<file path="src/rtl/digit_entry_reg.sv">
// Keypad digit-entry register: shifts BCD keys into a DIGITS-wide buffer, LSD first.
// Define DIGIT_ENTRY_BKSP_EN to enable the backspace strobe.
module digit_entry_reg #(
    parameter int DIGITS = 4,
    parameter int ROLL   = 0,
    parameter int CW     = $clog2(DIGITS + 1)
) (
    input  logic                  clk,
    input  logic                  rst,
    input  logic                  key_valid,
    input  logic [3:0]            key_in,
    output logic                  key_ready,
    input  logic                  clr,
    input  logic                  bksp,
    input  logic                  enter,
    output logic [4*DIGITS-1:0]   digits,
    output logic [CW-1:0]         count,
    output logic                  full,
    output logic                  err,
    output logic [4*DIGITS-1:0]   value,
    output logic                  value_valid
);

    localparam int W = 4 * DIGITS;
    localparam logic ROLL_EN = (ROLL != 0);
    localparam logic [CW-1:0] CNT_MAX = CW'(DIGITS);

    logic [W-1:0]  buf_q, buf_d;
    logic [W-1:0]  val_q, val_d;
    logic [CW-1:0] cnt_q, cnt_d;
    logic          err_q, err_d;
    logic          vv_q, vv_d;
    logic          full_q;
    logic          bksp_act;

`ifdef DIGIT_ENTRY_BKSP_EN
    assign bksp_act = bksp;
`else
    logic bksp_unused;
    assign bksp_unused = bksp;
    assign bksp_act    = 1'b0;
`endif

    assign full_q    = (cnt_q == CNT_MAX);
    assign key_ready = ~full_q | ROLL_EN;

    // Strict priority: only the highest active event updates state.
    always_comb begin
        buf_d = buf_q;
        cnt_d = cnt_q;
        val_d = val_q;
        err_d = 1'b0;
        vv_d  = 1'b0;
        if (clr) begin
            buf_d = '0;
            cnt_d = '0;
        end else if (bksp_act) begin
            if (cnt_q != '0) begin
                buf_d = {4'd0, buf_q[W-1:4]};
                cnt_d = cnt_q - CW'(1);
            end
        end else if (enter) begin
            val_d = buf_q;
            vv_d  = 1'b1;
            buf_d = '0;
            cnt_d = '0;
        end else if (key_valid) begin
            if (!key_ready || key_in > 4'd9) begin
                err_d = 1'b1;
            end else if (!(cnt_q == '0 && key_in == 4'd0)) begin
                // In roll mode the shift drops the MSD once full.
                buf_d = {buf_q[W-5:0], key_in};
                if (!full_q) begin
                    cnt_d = cnt_q + CW'(1);
                end
            end
        end
    end

    always_ff @(posedge clk) begin
        if (rst) begin
            buf_q <= '0;
            cnt_q <= '0;
            val_q <= '0;
            err_q <= 1'b0;
            vv_q  <= 1'b0;
        end else begin
            buf_q <= buf_d;
            cnt_q <= cnt_d;
            val_q <= val_d;
            err_q <= err_d;
            vv_q  <= vv_d;
        end
    end

    assign digits      = buf_q;
    assign count       = cnt_q;
    assign full        = full_q;
    assign err         = err_q;
    assign value       = val_q;
    assign value_valid = vv_q;

endmodule

</file>
<file path="config.mk">
export PLATFORM = asap7
export DESIGN_NAME = digit_entry_reg
export DESIGN_NICKNAME = d
export VERILOG_FILES = /design/src/rtl/digit_entry_reg.sv
export SDC_FILE = /design/constraint.sdc
export NUM_CORES = 1
export LEC_CHECK = 0
export ABC_CLOCK_PERIOD_IN_PS = 425
export BUFFER_PORTS_ARGS = -buffer_cell BUFx2_ASAP7_75t_R
export CELL_PAD_IN_SITES_DETAIL_PLACEMENT = 1
export CELL_PAD_IN_SITES_GLOBAL_PLACEMENT = 2
export CORE_MARGIN = 1
export CORE_UTILIZATION = 33
export CORNER = WC
export CTS_CLUSTER_DIAMETER = 15
export DETAILED_ROUTE_END_ITERATION = 10
export PLACE_DENSITY_LB_ADDON = 0.12
export SYNTH_ARGS = -nofsm -noshare
export SYNTH_HDL_FRONTEND = slang
export SYNTH_SLANG_ARGS = --single-unit
</file>
<file path="constraint.sdc">
# times in ps, capacitances in fF
create_clock -name clk -period 425 [get_ports clk]
set_clock_uncertainty 10 [all_clocks]
set_input_delay 63.75 -clock clk [delete_from_list [all_inputs] [get_ports clk]]
set_output_delay 63.75 -clock clk [all_outputs]
set_load 5 [all_outputs]
</file>
# Yosys cells after proc, flatten, opt, wreduce, memory -nomap -nowiden
# Cells that the tools add are included.
# Widths: inputs -> output; s select.
[totals]
word_cells = 25
out_inout_bits = 39
reg_bits = 37
in_bits = 10
[classes]
eq_ne = 1
muxes = 2
magnitude_cmp = 1
n_addsub = 1
n_reduce_logical = 10
bitwise_logic = 5
[ops]
columns = ["cell", "count"]
rows = [
  ["$not 1->1", 5],
  ["$gt 4x4->1 const B", 1],
  ["$logic_not 4->1", 1],
  ["$reduce_and 4->1", 1],
  ["$reduce_or 4->1", 1],
  ["$add 3x1->3 const B", 1],
  ["$eq 3x3->1 const B", 1],
  ["$logic_not 3->1", 1],
  ["$reduce_and 3->1", 1],
  ["$reduce_or 3->1", 1],
  ["$mux 1", 2],
  ["$reduce_and 2->1", 1],
  ["$reduce_or 2->1", 1],
  ["$logic_and 1x1->1", 1],
  ["$logic_or 1x1->1", 1],
]

# Logic depth before layout (Yosys ltp)
# Gate-level depths: netlist of the first run.
[logic_depth]
ltp_word = 4
depth_mapped = 6
ltp_nobuf = 4

# Worst setup path after synthesis of the first run
# OpenSTA, ideal clock, no wires.
[synth_path]
path_kind = "register to register"
from = "reg cnt_q[2] (netlist: count[2])"
to = "reg buf_q[5] (netlist: digits[5])"
path_stages_with_launch = 7
required_time_ps = 386.9
setup_ps = 28.1
n_path_buf = 2
arrival_time_ps = 328.2
slack_ps = 58.7
period_less_slack_ps = 366.3
cell_sequence = "DFFHQNx1 > INVx1 > OR4x1 > BUFx6f > NAND2x2 > BUFx6f > AO21x2"
[synth_between]
elab_chain_len = 4
elab_cells_between_ends = 7
cone_classes = "eq/ne: 1; bitwise: 2; reduce/logical: 4"
[synth_rtl]
columns = ["item", "line_no", "text"]
rows = [
  ["from (decl)", "30", "logic [CW-1:0] cnt_q, cnt_d;"],
  ["from (signal assigned)", "89", "cnt_q <= cnt_d;"],
  ["$eq 3x3->1 or $logic_not 3->1 (tied branches)", "44, 70", ""],
  ["$logic_or 1x1->1 or $logic_and 1x1->1 (tied branches)", "68, 70", ""],
  ["$not 1->1 (no source line)", "n/a", ""],
  ["$reduce_and 3->1 (no source line) (*)", "n/a", ""],
  ["to (signal assigned)", "88", "buf_q <= buf_d;"],
  ["to (decl)", "28", "logic [W-1:0] buf_q, buf_d;"],
]
# Mark *: on every way between the ends. The rest lies on a longest branch, timed or not.
# A chain may end at the register's enable or synchronous reset.

# Worst setup path after layout of the first run
[layout_path]
from = "reg cnt_q[0] (netlist: count[0])"
to = "out key_ready"
[layout_between]
elab_chain_len = 2
[layout_rtl]
columns = ["item", "line_no", "text"]
rows = [
  ["$eq 3x3->1", "44", "assign full_q = (cnt_q == CNT_MAX);"],
  ["$not 1->1", "45", "assign key_ready = ~full_q | ROLL_EN;"],
  ["to (decl)", "12", "output logic key_ready,"],
]
# Every way passes these cells.

==> flow_summary.html, run 1 <==
<table>
<tr><th>Metric</th><th>Value</th></tr>
<tr><th colspan="2">Logic synthesis</th></tr>
<tr><td>Synthesis Warnings</td><td>1</td></tr>
<tr><td>Adder and majority gate portion of the synthesized area</td><td>0</td></tr>
<tr><td>Mapped Area</td><td>24.7 µm²</td></tr>
<tr><td>Post-synthesis compound-gate area fraction</td><td>0.217</td></tr>
<tr><td>Unique cell type count in the Yosys netlist</td><td>20</td></tr>
<tr><td>Post-synthesis average cell area</td><td>0.119 µm²</td></tr>
<tr><td>Share of Yosys cell area claimed by the top area cell type</td><td>0.437</td></tr>
<tr><td>Main combinational cell family by area after synthesis</td><td>compound AO/OA/AOI/OAI gates</td></tr>
<tr><td>Sequential element share of the synthesized area</td><td>0.437</td></tr>
<tr><td>XOR/XNOR Fraction of Synth Area</td><td>0.00649</td></tr>
<tr><td>Simple-Gate Fraction of Synth Area</td><td>0.171</td></tr>
<tr><td>Cell count after synthesis</td><td>207</td></tr>
<tr><td>Net count after synthesis</td><td>217</td></tr>
<tr><td>Flop and latch count out of synthesis</td><td>37</td></tr>
<tr><td>Library cell with the largest summed area after synthesis</td><td>DFFHQNx1_ASAP7_75t_R</td></tr>
<tr><td>Synth top area cells</td><td>DFFHQNx1_ASAP7_75t_R 44%, OA211x2_ASAP7_75t_R 8.5%, AO21x1_ASAP7_75t_R 8.1%</td></tr>
<tr><th colspan="2">Routing</th></tr>
<tr><td>Iteration-0 DRC count of the detailed router</td><td>27</td></tr>
<tr><td>Antenna Violating Nets Remaining</td><td>0</td></tr>
<tr><td>Total length of routed M3 wires</td><td>217 µm</td></tr>
<tr><td>TritonRoute pass-1 iters</td><td>2</td></tr>
<tr><td>DRC</td><td>0</td></tr>
<tr><td>Routed length on M2</td><td>196 µm</td></tr>
<tr><td>Detail-routed via count per cell</td><td>5.66</td></tr>
<tr><td>Number of vias in the routed layout</td><td>1693</td></tr>
<tr><td>Routed WL</td><td>475 µm</td></tr>
<tr><td>M4 Wirelength</td><td>31 µm</td></tr>
<tr><td>Drt wl/cell</td><td>1.59 µm</td></tr>
<tr><th colspan="2">Run</th></tr>
<tr><td>Number of maximum-capacitance violations</td><td>0</td></tr>
<tr><th colspan="2">Finish</th></tr>
<tr><td>Finished layout cell area</td><td>28.4 µm²</td></tr>
<tr><td>Area growth syn-to-layout</td><td>15.2%</td></tr>
<tr><td>Final core utilization</td><td>0.396</td></tr>
<tr><td>Total number of nets in the final design</td><td>246</td></tr>
<tr><td>Antenna diode count</td><td>0</td></tr>
<tr><td>Number of fill cells</td><td>475</td></tr>
<tr><td>Number of cells in the finished layout apart from fillers</td><td>299</td></tr>
<tr><td>Share of layout cells above drive strength 1</td><td>0.451</td></tr>
<tr><th colspan="2">GRT</th></tr>
<tr><td>Remaining Overflow, GRT</td><td>0</td></tr>
<tr><td>Pin count of the biggest net entering global routing</td><td>25</td></tr>
<tr><td>M3 Usage GRT</td><td>0.107</td></tr>
<tr><td>Most utilized layer in the global route result</td><td>M2</td></tr>
<tr><td>M4 layer usage reported by global route</td><td>0.0245</td></tr>
<tr><td>First-pass GRT wire length</td><td>798 µm</td></tr>
<tr><td>Total global routing track utilization</td><td>0.0546</td></tr>
<tr><td>Global routing M2 resource utilization</td><td>0.110</td></tr>
<tr><td>Via count of the first global-routing pass</td><td>1773</td></tr>
<tr><th colspan="2">Timing</th></tr>
<tr><td>Total Negative Setup Slacks</td><td>0 ps</td></tr>
<tr><td>Max-slew headroom</td><td>0.473</td></tr>
<tr><td>Unrepaired setup endpoints after global routing</td><td>false</td></tr>
<tr><td>Final period util</td><td>0.925</td></tr>
<tr><td>Worst setup slack after layout</td><td>31.8 ps</td></tr>
<tr><td>Number of failing hold endpoints at the final stage</td><td>0</td></tr>
<tr><td>Pins Over Slew Limit</td><td>0</td></tr>
<tr><td>Highest Clock Rate</td><td>2540 MHz</td></tr>
<tr><td>Final critical path time including I/O delays and setup</td><td>393 ps</td></tr>
<tr><td>Finish-stage setup viols</td><td>0</td></tr>
<tr><td>Measured slew at the worst slew-check pin</td><td>169 ps</td></tr>
<tr><td>Worst hold slack</td><td>26.5 ps</td></tr>
<tr><th colspan="2">Placement</th></tr>
<tr><td>Cell area after placement</td><td>27.9 µm²</td></tr>
<tr><td>Worst setup slack after placement</td><td>44.8 ps</td></tr>
<tr><td>Cell count after placement</td><td>291</td></tr>
<tr><td>GPL Wtd Cong</td><td>0.498</td></tr>
<tr><td>Sum of net half-perimeters after detailed placement</td><td>371 µm</td></tr>
<tr><td>Port-buffer cells</td><td>47</td></tr>
<tr><th colspan="2">Clock network</th></tr>
<tr><td>Total CTS buffers</td><td>5</td></tr>
<tr><td>Count of buffers added by post-CTS timing repair for setup</td><td>0</td></tr>
<tr><td>Number of levels the H-tree was split into</td><td>2</td></tr>
<tr><td>Cells resized by post-CTS repair</td><td>0</td></tr>
<tr><td>Clock sinks</td><td>37</td></tr>
<tr><td>Count of hold-fix buffers inserted at cts</td><td>0</td></tr>
<tr><td>Clock latency on the worst-skew pair</td><td>77 ps</td></tr>
<tr><td>Clock transition at path regs</td><td>50 ps</td></tr>
<tr><td>Max clock buf depth</td><td>2</td></tr>
<tr><td>Root buffer selected by CTS</td><td>BUFx2_ASAP7_75t_R</td></tr>
<tr><td>CTS tree</td><td>done</td></tr>
<tr><th colspan="2">Setup path</th></tr>
<tr><td>Kind of launch point of the worst setup path</td><td>flop</td></tr>
<tr><td>Largest driver fanout on the critical path</td><td>4</td></tr>
<tr><td>Worst Path Arrival</td><td>319 ps</td></tr>
<tr><td>Startpoint of the most critical register-to-register path</td><td>count[1]</td></tr>
<tr><td>Crit path capture type</td><td>output port</td></tr>
<tr><td>Critical setup path kind</td><td>reg2out</td></tr>
<tr><td>First element of the critical path</td><td>count[0]</td></tr>
<tr><td>Data required time of the critical path</td><td>351 ps</td></tr>
<tr><td>Reg-to-Reg End</td><td>digits[5]</td></tr>
<tr><td>R2R setup slack</td><td>39 ps</td></tr>
<tr><td>Number of cells on the worst reg-to-reg path</td><td>4</td></tr>
<tr><th colspan="2">Pwr</th></tr>
<tr><td>VDD IR-drop max</td><td>1.13 mV</td></tr>
<tr><td>Power per standard cell area</td><td>5090 nW/µm²</td></tr>
<tr><td>Leakage component of the power</td><td>390 nW</td></tr>
<tr><td>Post-layout power</td><td>0.145 mW</td></tr>
<tr><th colspan="2">Floorplanning</th></tr>
<tr><td>DIE HEIGHT</td><td>10.7 µm</td></tr>
<tr><td>Number of placement rows</td><td>31</td></tr>
<tr><td>Area of the core</td><td>71.9 µm²</td></tr>
<tr><td>Initial Utilization</td><td>0.344</td></tr>
<tr><td>Horizontal die dimension</td><td>10.7 µm</td></tr>
<tr><td>Number of placed I/O pins</td><td>49</td></tr>
<tr><td>Floorplan die area</td><td>113 µm²</td></tr>
<tr><th colspan="2">Min path</th></tr>
<tr><td>Class of the most critical hold timing path</td><td>in2reg</td></tr>
<tr><td>Worst Min Path Start</td><td>key_in[0]</td></tr>
<tr><td>Cell depth of the worst hold path</td><td>3</td></tr>
<tr><td>Worst Hold Endpoint</td><td>digits[0]</td></tr>
<tr><th colspan="2">Status</th></tr>
<tr><td>Outcome</td><td>completed</td></tr>
</table>
==> flip-flops by register name (all words and copies together) (netlist names) <==
| name | count |
|---|---|
| count | 3 |
| value_valid | 1 |
| digits | 16 |
| value | 16 |
| err | 1 |
==> power breakdown <==
| group | switching (mW) | internal [mW] | total, mW |
|---|---|---|---|
| logic | 0.0126 | 0.00823 | 0.0212 |
| clock network | 0.0250 | 0.0147 | 0.0397 |
| registers | 0.000658 | 0.0833 | 0.0840 |
==> worst max-delay path, cell delays in order, from the launching register on <==
cell and delay [ps]:
DFFHQNx1_ASAP7_75t_R 107, NAND2x1_ASAP7_75t_R 44, NOR2x1_ASAP7_75t_R 31, INVx1_ASAP7_75t_R 18, BUFx2_ASAP7_75t_R 43
==> per-layer routing <==
layer,vias up,part of all wire
M2,893,0.41
M1,708,-
M6,0,0
M4,29,0.065
M5,0,0.061
M7,-,0
M3,63,0.46
==> synth_stat cells <==
master and instances:
INVx1_ASAP7_75t_R 41, DFFHQNx1_ASAP7_75t_R 37, AO21x1_ASAP7_75t_R 23, BUFx2_ASAP7_75t_R 23
OA211x2_ASAP7_75t_R 18, AND2x2_ASAP7_75t_R 17, AND3x1_ASAP7_75t_R 16, AO21x2_ASAP7_75t_R 10
AND4x1_ASAP7_75t_R 3, BUFx3_ASAP7_75t_R 3, BUFx6f_ASAP7_75t_R 3, NAND2x1_ASAP7_75t_R 3
OR3x1_ASAP7_75t_R 2, OR4x1_ASAP7_75t_R 2, NAND2x2_ASAP7_75t_R 1, NOR2x1_ASAP7_75t_R 1
NOR3x1_ASAP7_75t_R 1, OA21x2_ASAP7_75t_R 1, OAI21x1_ASAP7_75t_R 1, XNOR2x2_ASAP7_75t_R 1
==> placed cells by master (no fill, tap or decap) <==
| cell | instances |
|---|---|
| NOR2x1_ASAP7_75t_R | 1 |
| XNOR2x2_ASAP7_75t_R | 1 |
| OR3x1_ASAP7_75t_R | 2 |
| BUFx2_ASAP7_75t_R | 58 |
| OA211x2_ASAP7_75t_R | 18 |
| OA21x2_ASAP7_75t_R | 1 |
| AO21x1_ASAP7_75t_R | 23 |
| BUFx3_ASAP7_75t_R | 1 |
| NAND2x1_ASAP7_75t_R | 3 |
| OR4x1_ASAP7_75t_R | 2 |
| AND2x2_ASAP7_75t_R | 17 |
| AO21x2_ASAP7_75t_R | 10 |
| NAND2x2_ASAP7_75t_R | 1 |
| INVx1_ASAP7_75t_R | 41 |
| OAI21x1_ASAP7_75t_R | 1 |
| AND4x1_ASAP7_75t_R | 3 |
| DFFHQNx1_ASAP7_75t_R | 37 |
| AND3x1_ASAP7_75t_R | 16 |
| NOR3x1_ASAP7_75t_R | 1 |
==> worst max path at each step <==
stage | end | slack (ps)
2_1_floorplan | digits[5] | 59
5_1_grt | key_ready | 10
3_3_place_gp | digits[0] | 45
6_report | key_ready | 32
3_5_place_dp | digits[0] | 45
4_1_cts | key_ready | 27
==> kinds of logic after synthesis <==
| logic type | Yosys count |
|---|---|
| DFF | 37 |
| AOI/OAI and AO/OA | 53 |
| and+or+nand+nor | 46 |
| buffers and inverters | 70 |
| xor gates and xnor gates | 1 |
==> area by class of cell <==
class                   instances  area, µm²  area share
multi-input cells             100       9.74       0.342
inverters                      41       1.79      0.0630
repair buffers                 51       3.73       0.131
flip-flops and latches         37       10.8       0.379
well taps                      62       1.81      0.0636
clock buffers                   8      0.583      0.0205
Power figures use the tool's default switching activity.
==> run 2, diff against run 1 <==
--- a/config.mk
+++ b/config.mk
@@ -11,3 +11,3 @@
 export CELL_PAD_IN_SITES_GLOBAL_PLACEMENT = 2
-export CORE_MARGIN = 1
+export CORE_MARGIN = 1.5
 export CORE_UTILIZATION = 33
==> constraint.sdc (replaced) <==
# times in ps, capacitances in fF
create_clock -name clk -period 425 [get_ports clk]
set_clock_uncertainty 10 [all_clocks]
set_input_delay 21.25 -clock clk [delete_from_list [all_inputs] [get_ports clk]]
set_output_delay 21.25 -clock clk [all_outputs]
set_load 5 [all_outputs]
==> flow_summary.html, run 2 (synthesized netlist as in run 1, its figures left out) <==
<table>
<tr><th>Metric</th><th>Value</th></tr>
<tr><th colspan="2">Routing</th></tr>
<tr><td>Number of vias in the routed layout</td><td>1717 (was 1693)</td></tr>
<tr><td>Drt wl/cell</td><td>1.69 µm (was 1.59 µm)</td></tr>
<tr><td>TritonRoute pass-1 iters</td><td>2 (unchanged)</td></tr>
<tr><td>M4 Wirelength</td><td>41 µm (was 31 µm)</td></tr>
<tr><td>Uppermost metal layer occupied by signal nets</td><td>M5 (unchanged)</td></tr>
<tr><td>Routed WL</td><td>516 µm (was 475 µm)</td></tr>
<tr><td>DRC</td><td>0 (unchanged)</td></tr>
<tr><td>Total length of routed M3 wires</td><td>251 µm (was 217 µm)</td></tr>
<tr><td>Detail-routed via count per cell</td><td>5.63 (was 5.66)</td></tr>
<tr><td>Routed length on M2</td><td>200 µm (was 196 µm)</td></tr>
<tr><td>Antenna Violating Nets Remaining</td><td>0 (unchanged)</td></tr>
<tr><td>Iteration-0 DRC count of the detailed router</td><td>26 (was 27)</td></tr>
<tr><th colspan="2">Floorplanning</th></tr>
<tr><td>Floorplan die area</td><td>136 µm² (was 113 µm²)</td></tr>
<tr><td>Area of the core</td><td>71.9 µm² (unchanged)</td></tr>
<tr><td>Number of placement rows</td><td>31 (unchanged)</td></tr>
<tr><td>Initial Utilization</td><td>0.344 (unchanged)</td></tr>
<tr><td>Number of placed I/O pins</td><td>49 (unchanged)</td></tr>
<tr><td>Horizontal die dimension</td><td>11.7 µm (was 10.7 µm)</td></tr>
<tr><td>DIE HEIGHT</td><td>11.7 µm (was 10.7 µm)</td></tr>
<tr><th colspan="2">GRT</th></tr>
<tr><td>First-pass GRT wire length</td><td>848 µm (was 798 µm)</td></tr>
<tr><td>Via count of the first global-routing pass</td><td>1812 (was 1773)</td></tr>
<tr><td>Pin count of the biggest net entering global routing</td><td>22 (was 25)</td></tr>
<tr><td>Remaining Overflow, GRT</td><td>0 (unchanged)</td></tr>
<tr><td>Total global routing track utilization</td><td>0.0483 (was 0.0546)</td></tr>
<tr><th colspan="2">Clock network</th></tr>
<tr><td>CTS tree</td><td>done (unchanged)</td></tr>
<tr><td>Count of hold-fix buffers inserted at cts</td><td>6 (was 0)</td></tr>
<tr><td>Count of buffers added by post-CTS timing repair for setup</td><td>0 (unchanged)</td></tr>
<tr><td>Clock sinks</td><td>37 (unchanged)</td></tr>
<tr><td>Clock transition at path regs</td><td>53 ps (was 50 ps)</td></tr>
<tr><td>Max clock buf depth</td><td>2 (unchanged)</td></tr>
<tr><td>Root buffer selected by CTS</td><td>BUFx2_ASAP7_75t_R (unchanged)</td></tr>
<tr><td>Total CTS buffers</td><td>5 (unchanged)</td></tr>
<tr><td>Number of levels the H-tree was split into</td><td>2 (unchanged)</td></tr>
<tr><td>Clock latency on the worst-skew pair</td><td>77 ps (about the same)</td></tr>
<tr><td>Cells resized by post-CTS repair</td><td>0 (unchanged)</td></tr>
<tr><th colspan="2">Pwr</th></tr>
<tr><td>Power per standard cell area</td><td>5040 nW/µm² (was 5090 nW/µm²)</td></tr>
<tr><td>VDD IR-drop max</td><td>1.08 mV (was 1.13 mV)</td></tr>
<tr><td>Post-layout power</td><td>0.145 mW (about the same)</td></tr>
<tr><td>Leakage component of the power</td><td>395 nW (was 390 nW)</td></tr>
<tr><th colspan="2">Finish</th></tr>
<tr><td>Total number of nets in the final design</td><td>252 (was 246)</td></tr>
<tr><td>Area growth syn-to-layout</td><td>16.9% (was 15.2%)</td></tr>
<tr><td>Highest-count cells in the layout ignoring fill and taps</td><td>65 x BUFx2_ASAP7_75t_R, 41 x INVx1_ASAP7_75t_R, 37 x DFFHQNx1_ASAP7_75t_R, 23 x AO21x1_ASAP7_75t_R, 18 x OA211x2_ASAP7_75t_R (was 58 x BUFx2_ASAP7_75t_R, 41 x INVx1_ASAP7_75t_R, 37 x DFFHQNx1_ASAP7_75t_R, 23 x AO21x1_ASAP7_75t_R, 18 x OA211x2_ASAP7_75t_R)</td></tr>
<tr><td>Share of layout cells above drive strength 1</td><td>0.465 (was 0.451)</td></tr>
<tr><td>Antenna diode count</td><td>0 (unchanged)</td></tr>
<tr><td>Leading cell type in the layout, fill and taps excluded</td><td>BUFx2_ASAP7_75t_R (unchanged)</td></tr>
<tr><td>Number of fill cells</td><td>468 (was 475)</td></tr>
<tr><td>Finished layout cell area</td><td>28.9 µm² (was 28.4 µm²)</td></tr>
<tr><th colspan="2">Placement</th></tr>
<tr><td>Port-buffer cells</td><td>47 (unchanged)</td></tr>
<tr><td>Sum of net half-perimeters after detailed placement</td><td>404 µm (was 371 µm)</td></tr>
<tr><td>GPL Wtd Cong</td><td>0.505 (was 0.498)</td></tr>
<tr><td>Cell area after placement</td><td>27.8 µm² (was 27.9 µm²)</td></tr>
<tr><th colspan="2">Timing</th></tr>
<tr><td>Unrepaired setup endpoints after global routing</td><td>false (unchanged)</td></tr>
<tr><td>Pins Over Slew Limit</td><td>0 (unchanged)</td></tr>
<tr><td>Final period util</td><td>0.913 (was 0.925)</td></tr>
<tr><td>Finish-stage setup viols</td><td>0 (unchanged)</td></tr>
<tr><td>Worst hold slack</td><td>11.4 ps (was 26.5 ps)</td></tr>
<tr><td>Final critical path time including I/O delays and setup</td><td>388 ps (was 393 ps)</td></tr>
<tr><td>Total Negative Setup Slacks</td><td>0 ps (unchanged)</td></tr>
<tr><td>Number of failing hold endpoints at the final stage</td><td>0 (unchanged)</td></tr>
<tr><td>Max-slew headroom</td><td>0.343 (was 0.473)</td></tr>
<tr><td>Highest Clock Rate</td><td>2580 MHz (was 2540 MHz)</td></tr>
<tr><td>Measured slew at the worst slew-check pin</td><td>210 ps (was 169 ps)</td></tr>
<tr><th colspan="2">Setup path</th></tr>
<tr><td>Kind of launch point of the worst setup path</td><td>flop (unchanged)</td></tr>
<tr><td>First element of the critical path</td><td>count[1] (was count[0])</td></tr>
<tr><td>Startpoint of the most critical register-to-register path</td><td>count[1] (unchanged)</td></tr>
<tr><td>Crit path capture type</td><td>flop (was output port)</td></tr>
<tr><td>Worst Path Arrival</td><td>434 ps (was 319 ps)</td></tr>
<tr><td>Data required time of the critical path</td><td>470 ps (was 351 ps)</td></tr>
<tr><td>Critical setup path kind</td><td>reg2reg (was reg2out)</td></tr>
<tr><td>Largest driver fanout on the critical path</td><td>18 (was 4)</td></tr>
<tr><th colspan="2">Min path</th></tr>
<tr><td>Class of the most critical hold timing path</td><td>in2reg (unchanged)</td></tr>
<tr><td>Worst Min Path Start</td><td>key_valid (was key_in[0])</td></tr>
<tr><th colspan="2">Status</th></tr>
<tr><td>Outcome</td><td>completed (unchanged)</td></tr>
<tr><th colspan="2">Run</th></tr>
<tr><td>Number of maximum-capacitance violations</td><td>0 (unchanged)</td></tr>
</table>
## run 2: changes by cell type in the layout (fill, tap and decap cells not counted), sizes merged
cell | previous run | this run
BUF | 59 | 65
## run 2: final cells by class
type                            count  area [µm²]  share of cell area
Multi-Input combinational cell    100        9.74               0.337
Tap cell                           62        1.81              0.0626
Clock buffer                        8       0.583              0.0202
Sequential cell                    37        10.8               0.374
Inverter                           41        1.79              0.0621
Timing Repair Buffer               57        4.16               0.144
## run 2: path summary, 6_finish.rpt
path	end	slack, ps	cells after the start
worst max-delay path	digits[5]	37	4
worst min-delay path	err	11	3
worst max register to register	digits[5]	37	4
worst min register to register	count[1]	102	2
## run 2: power breakdown
group | internal, mW | switching, mW | leakage [nW]
sequential | 0.0833 | 0.000656 | 96.3
combinational | 0.00876 | 0.0129 | 291
clock | 0.0147 | 0.0247 | 7.54
total | 0.107 | 0.0383 | 395
## run 2: per-layer routing
metal | GRT usage | vias up
M7 | 0 | -
M6 | 0 | 0
M5 | 0.0173 | 0
M4 | 0.0264 | 29
M3 | 0.0998 | 69
M2 | 0.0913 | 899
M1 | - | 720
## run 2: metrics by stage
stage	util	setup WS (ps)	std cells
6_report	0.402	36.8	305
5_1_grt	0.402	17.9	305
4_1_cts	0.402	36.1	305
3_5_place_dp	0.388	46.6	291
3_3_place_gp	0.388	51.2	291
2_1_floorplan	-	58.7	207
## run 2: worst max-delay path, stage by stage (launching register included)
cell and delay [ps]:
DFFHQNx1_ASAP7_75t_R 108, NAND2x1_ASAP7_75t_R 33, OA211x2_ASAP7_75t_R 93, NAND2x2_ASAP7_75t_R 70, AO21x2_ASAP7_75t_R 50
==> run 3, diff against run 2 <==
ABC_CLOCK_PERIOD_IN_PS = 440   (was 425)
BUFFER_PORTS_ARGS = -buffer_cell BUFx3_ASAP7_75t_R   (was -buffer_cell BUFx2_ASAP7_75t_R)
TNS_END_PERCENT = 1   (was unset)
clock period = 440 ps   (was 425 ps; I/O delays follow)
==> flow_summary.html, run 3 (synthesized netlist as in run 1, its figures left out) <==
<table>
<tr><th>Metric</th><th>Value</th></tr>
<tr><th colspan="2">Status</th></tr>
<tr><td>Outcome</td><td>completed (unchanged)</td></tr>
<tr><th colspan="2">Setup path</th></tr>
<tr><td>Worst setup path endpoint</td><td>digits[1] (was digits[5])</td></tr>
<tr><td>Delay of the slowest critical-path stage</td><td>110 ps (was 108 ps)</td></tr>
<tr><td>Crit path cell chain</td><td>NAND2x1, OR4x1, BUFx2, AND4x1, AO21x2 (was NAND2x1, OA211x2, NAND2x2, AO21x2)</td></tr>
<tr><td>Largest driver fanout on the critical path</td><td>15 (was 18)</td></tr>
<tr><td>Reg-to-Reg End</td><td>digits[1] (was digits[5])</td></tr>
<tr><td>Kind of launch point of the worst setup path</td><td>flop (unchanged)</td></tr>
<tr><td>Startpoint of the most critical register-to-register path</td><td>count[1] (unchanged)</td></tr>
<tr><td>Crit path capture type</td><td>flop (unchanged)</td></tr>
<tr><td>R2R setup slack</td><td>51 ps (was 37 ps)</td></tr>
<tr><td>Critical-path top delay cell</td><td>DFFHQNx1_ASAP7_75t_R (unchanged)</td></tr>
<tr><td>First element of the critical path</td><td>count[1] (unchanged)</td></tr>
<tr><td>Number of stages on the worst setup path</td><td>5 (was 4)</td></tr>
<tr><td>Critical path buffers and inverters</td><td>1 (was 0)</td></tr>
<tr><td>Critical setup path kind</td><td>reg2reg (unchanged)</td></tr>
<tr><td>Data required time of the critical path</td><td>486 ps (was 470 ps)</td></tr>
<tr><td>Cell family contributing the most delay on the critical path</td><td>simple AND/OR/NAND/NOR gates (was compound AO/OA/AOI/OAI gates)</td></tr>
<tr><td>Number of cells on the worst reg-to-reg path</td><td>5 (was 4)</td></tr>
<tr><td>Worst Path Arrival</td><td>435 ps (was 434 ps)</td></tr>
<tr><th colspan="2">Floorplanning</th></tr>
<tr><td>Initial Utilization</td><td>0.344 (unchanged)</td></tr>
<tr><td>Number of placement rows</td><td>31 (unchanged)</td></tr>
<tr><td>Area of the core</td><td>71.9 µm² (unchanged)</td></tr>
<tr><td>DIE HEIGHT</td><td>11.7 µm (unchanged)</td></tr>
<tr><td>Horizontal die dimension</td><td>11.7 µm (unchanged)</td></tr>
<tr><td>Number of placed I/O pins</td><td>49 (unchanged)</td></tr>
<tr><td>Floorplan die area</td><td>136 µm² (unchanged)</td></tr>
<tr><th colspan="2">Routing</th></tr>
<tr><td>TritonRoute pass-1 iters</td><td>2 (unchanged)</td></tr>
<tr><td>Antenna Violating Nets Remaining</td><td>0 (unchanged)</td></tr>
<tr><td>Drt wl/cell</td><td>1.68 µm (was 1.69 µm)</td></tr>
<tr><td>Number of vias in the routed layout</td><td>1748 (was 1717)</td></tr>
<tr><td>DRC</td><td>0 (unchanged)</td></tr>
<tr><td>Iteration-0 DRC count of the detailed router</td><td>21 (was 26)</td></tr>
<tr><td>Detail-routed via count per cell</td><td>5.73 (was 5.63)</td></tr>
<tr><td>Routed WL</td><td>512 µm (was 516 µm)</td></tr>
<tr><th colspan="2">Timing</th></tr>
<tr><td>Total Negative Setup Slacks</td><td>0 ps (unchanged)</td></tr>
<tr><td>Highest Clock Rate</td><td>2570 MHz (was 2580 MHz)</td></tr>
<tr><td>Pins Over Slew Limit</td><td>0 (unchanged)</td></tr>
<tr><td>Measured slew at the worst slew-check pin</td><td>168 ps (was 210 ps)</td></tr>
<tr><td>Worst setup slack after layout</td><td>51.3 ps (was 36.8 ps)</td></tr>
<tr><td>Final critical path time including I/O delays and setup</td><td>389 ps (was 388 ps)</td></tr>
<tr><td>Unrepaired setup endpoints after global routing</td><td>false (unchanged)</td></tr>
<tr><td>Final period util</td><td>0.883 (was 0.913)</td></tr>
<tr><td>Finish-stage setup viols</td><td>0 (unchanged)</td></tr>
<tr><td>Max-slew headroom</td><td>0.476 (was 0.343)</td></tr>
<tr><td>Number of failing hold endpoints at the final stage</td><td>0 (unchanged)</td></tr>
<tr><th colspan="2">GRT</th></tr>
<tr><td>First-pass GRT wire length</td><td>837 µm (was 848 µm)</td></tr>
<tr><td>Pin count of the biggest net entering global routing</td><td>25 (was 22)</td></tr>
<tr><td>Total global routing track utilization</td><td>0.0473 (was 0.0483)</td></tr>
<tr><td>Remaining Overflow, GRT</td><td>0 (unchanged)</td></tr>
<tr><td>Via count of the first global-routing pass</td><td>1826 (was 1812)</td></tr>
<tr><th colspan="2">Placement</th></tr>
<tr><td>GPL Wtd Cong</td><td>0.507 (was 0.505)</td></tr>
<tr><td>Port-buffer cells</td><td>47 (unchanged)</td></tr>
<tr><td>Worst setup slack after placement</td><td>61.9 ps (was 46.6 ps)</td></tr>
<tr><td>Sum of net half-perimeters after detailed placement</td><td>398 µm (was 404 µm)</td></tr>
<tr><th colspan="2">Finish</th></tr>
<tr><td>Number of fill cells</td><td>495 (was 468)</td></tr>
<tr><td>Leading cell type in the layout, fill and taps excluded</td><td>BUFx3_ASAP7_75t_R (was BUFx2_ASAP7_75t_R)</td></tr>
<tr><td>Share of layout cells above drive strength 1</td><td>0.465 (unchanged)</td></tr>
<tr><td>Highest-count cells in the layout ignoring fill and taps</td><td>47 x BUFx3_ASAP7_75t_R, 41 x INVx1_ASAP7_75t_R, 37 x DFFHQNx1_ASAP7_75t_R, 23 x AO21x1_ASAP7_75t_R (was 65 x BUFx2_ASAP7_75t_R, 41 x INVx1_ASAP7_75t_R, 37 x DFFHQNx1_ASAP7_75t_R, 23 x AO21x1_ASAP7_75t_R, 18 x OA211x2_ASAP7_75t_R)</td></tr>
<tr><td>Total number of nets in the final design</td><td>252 (unchanged)</td></tr>
<tr><td>Area growth syn-to-layout</td><td>19.7% (was 16.9%)</td></tr>
<tr><td>Antenna diode count</td><td>0 (unchanged)</td></tr>
<tr><th colspan="2">Clock network</th></tr>
<tr><td>Clock transition at path regs</td><td>51 ps (was 53 ps)</td></tr>
<tr><td>Number of levels the H-tree was split into</td><td>2 (unchanged)</td></tr>
<tr><td>Total CTS buffers</td><td>5 (unchanged)</td></tr>
<tr><td>Root buffer selected by CTS</td><td>BUFx2_ASAP7_75t_R (unchanged)</td></tr>
<tr><td>CTS tree</td><td>done (unchanged)</td></tr>
<tr><td>Clock latency on the worst-skew pair</td><td>77 ps (about the same)</td></tr>
<tr><td>Clock sinks</td><td>37 (unchanged)</td></tr>
<tr><td>Max clock buf depth</td><td>2 (unchanged)</td></tr>
<tr><th colspan="2">Pwr</th></tr>
<tr><td>VDD IR-drop max</td><td>1.16 mV (was 1.08 mV)</td></tr>
<tr><td>Power per standard cell area</td><td>4800 nW/µm² (was 5040 nW/µm²)</td></tr>
<tr><td>Leakage component of the power</td><td>437 nW (was 395 nW)</td></tr>
<tr><th colspan="2">Min path</th></tr>
<tr><td>Class of the most critical hold timing path</td><td>in2reg (unchanged)</td></tr>
<tr><th colspan="2">Run</th></tr>
<tr><td>Number of maximum-capacitance violations</td><td>0 (unchanged)</td></tr>
</table>
## run 3: what timing repair did
item | 4_1_cts | 5_1_grt
setup buffers | 0 | 0
hold buffers | 7 | 0
gates resized for setup | 0 | 0
endpoints found under the hold margin | 6 | 0
## run 3: per-stage QoR
| step | instance area (µm²) | power, mW | instances | util | hold WS, ps |
|---|---|---|---|---|---|
| 2_1_floorplan | 24.7 | 0.103 | 207 | - | 43.8 |
| 3_3_place_gp | 28.5 | 0.106 | 290 | 0.396 | 68.8 |
| 3_5_place_dp | 28.5 | 0.106 | 290 | 0.396 | 69.5 |
| 4_1_cts | 29.6 | 0.143 | 305 | 0.411 | 5.09 |
| 5_1_grt | 29.6 | 0.146 | 305 | 0.411 | 1.64 |
| 6_report | 29.6 | 0.142 | 305 | 0.411 | 7.86 |
## run 3: worst min path at each step
stage | to | slack, ps | from | depth (start not counted)
after floorplan | digits[3] | 44 | key_in[3] | 2
after global routing | digits[0] | 2 | key_in[0] | 4
after global placement | value_valid | 69 | enter | 2
after CTS | digits[0] | 5 | key_in[0] | 4
after detailed placement | value_valid | 70 | enter | 2
final | digits[0] | 8 | key_in[0] | 4
## run 3: cell type report
class | count | area, µm² | area share
Tap cell | 62 | 1.81 | 0.0612
Timing Repair Buffer | 57 | 4.84 | 0.164
Sequential cell | 37 | 10.8 | 0.365
Clock buffer | 8 | 0.583 | 0.0197
Multi-Input combinational cell | 100 | 9.74 | 0.330
Inverter | 41 | 1.79 | 0.0607
## run 3: worst reg2reg max path, stage by stage (launching register included)
cell and delay (ps):
DFFHQNx1_ASAP7_75t_R 110, NAND2x1_ASAP7_75t_R 42, OR4x1_ASAP7_75t_R 51, BUFx2_ASAP7_75t_R 69, AND4x1_ASAP7_75t_R 59, AO21x2_ASAP7_75t_R 27
## run 3: where the power goes
| part | internal [mW] | switching (mW) |
|---|---|---|
| combinational | 0.00956 | 0.0126 |
| clock | 0.0142 | 0.0242 |
| sequential | 0.0804 | 0.000623 |
| total | 0.104 | 0.0373 |
## run 3: routing by layer
layer / global-route usage / wire length (µm) / vias up
M2: 0.0913 / 199 / 917
M3: 0.0978 / 249 / 79
M6: 0 / 0 / 0
M7: 0 / 0 / -
M1: - / - / 720
M4: 0.0209 / 41 / 32
M5: 0.0200 / 22 / 0
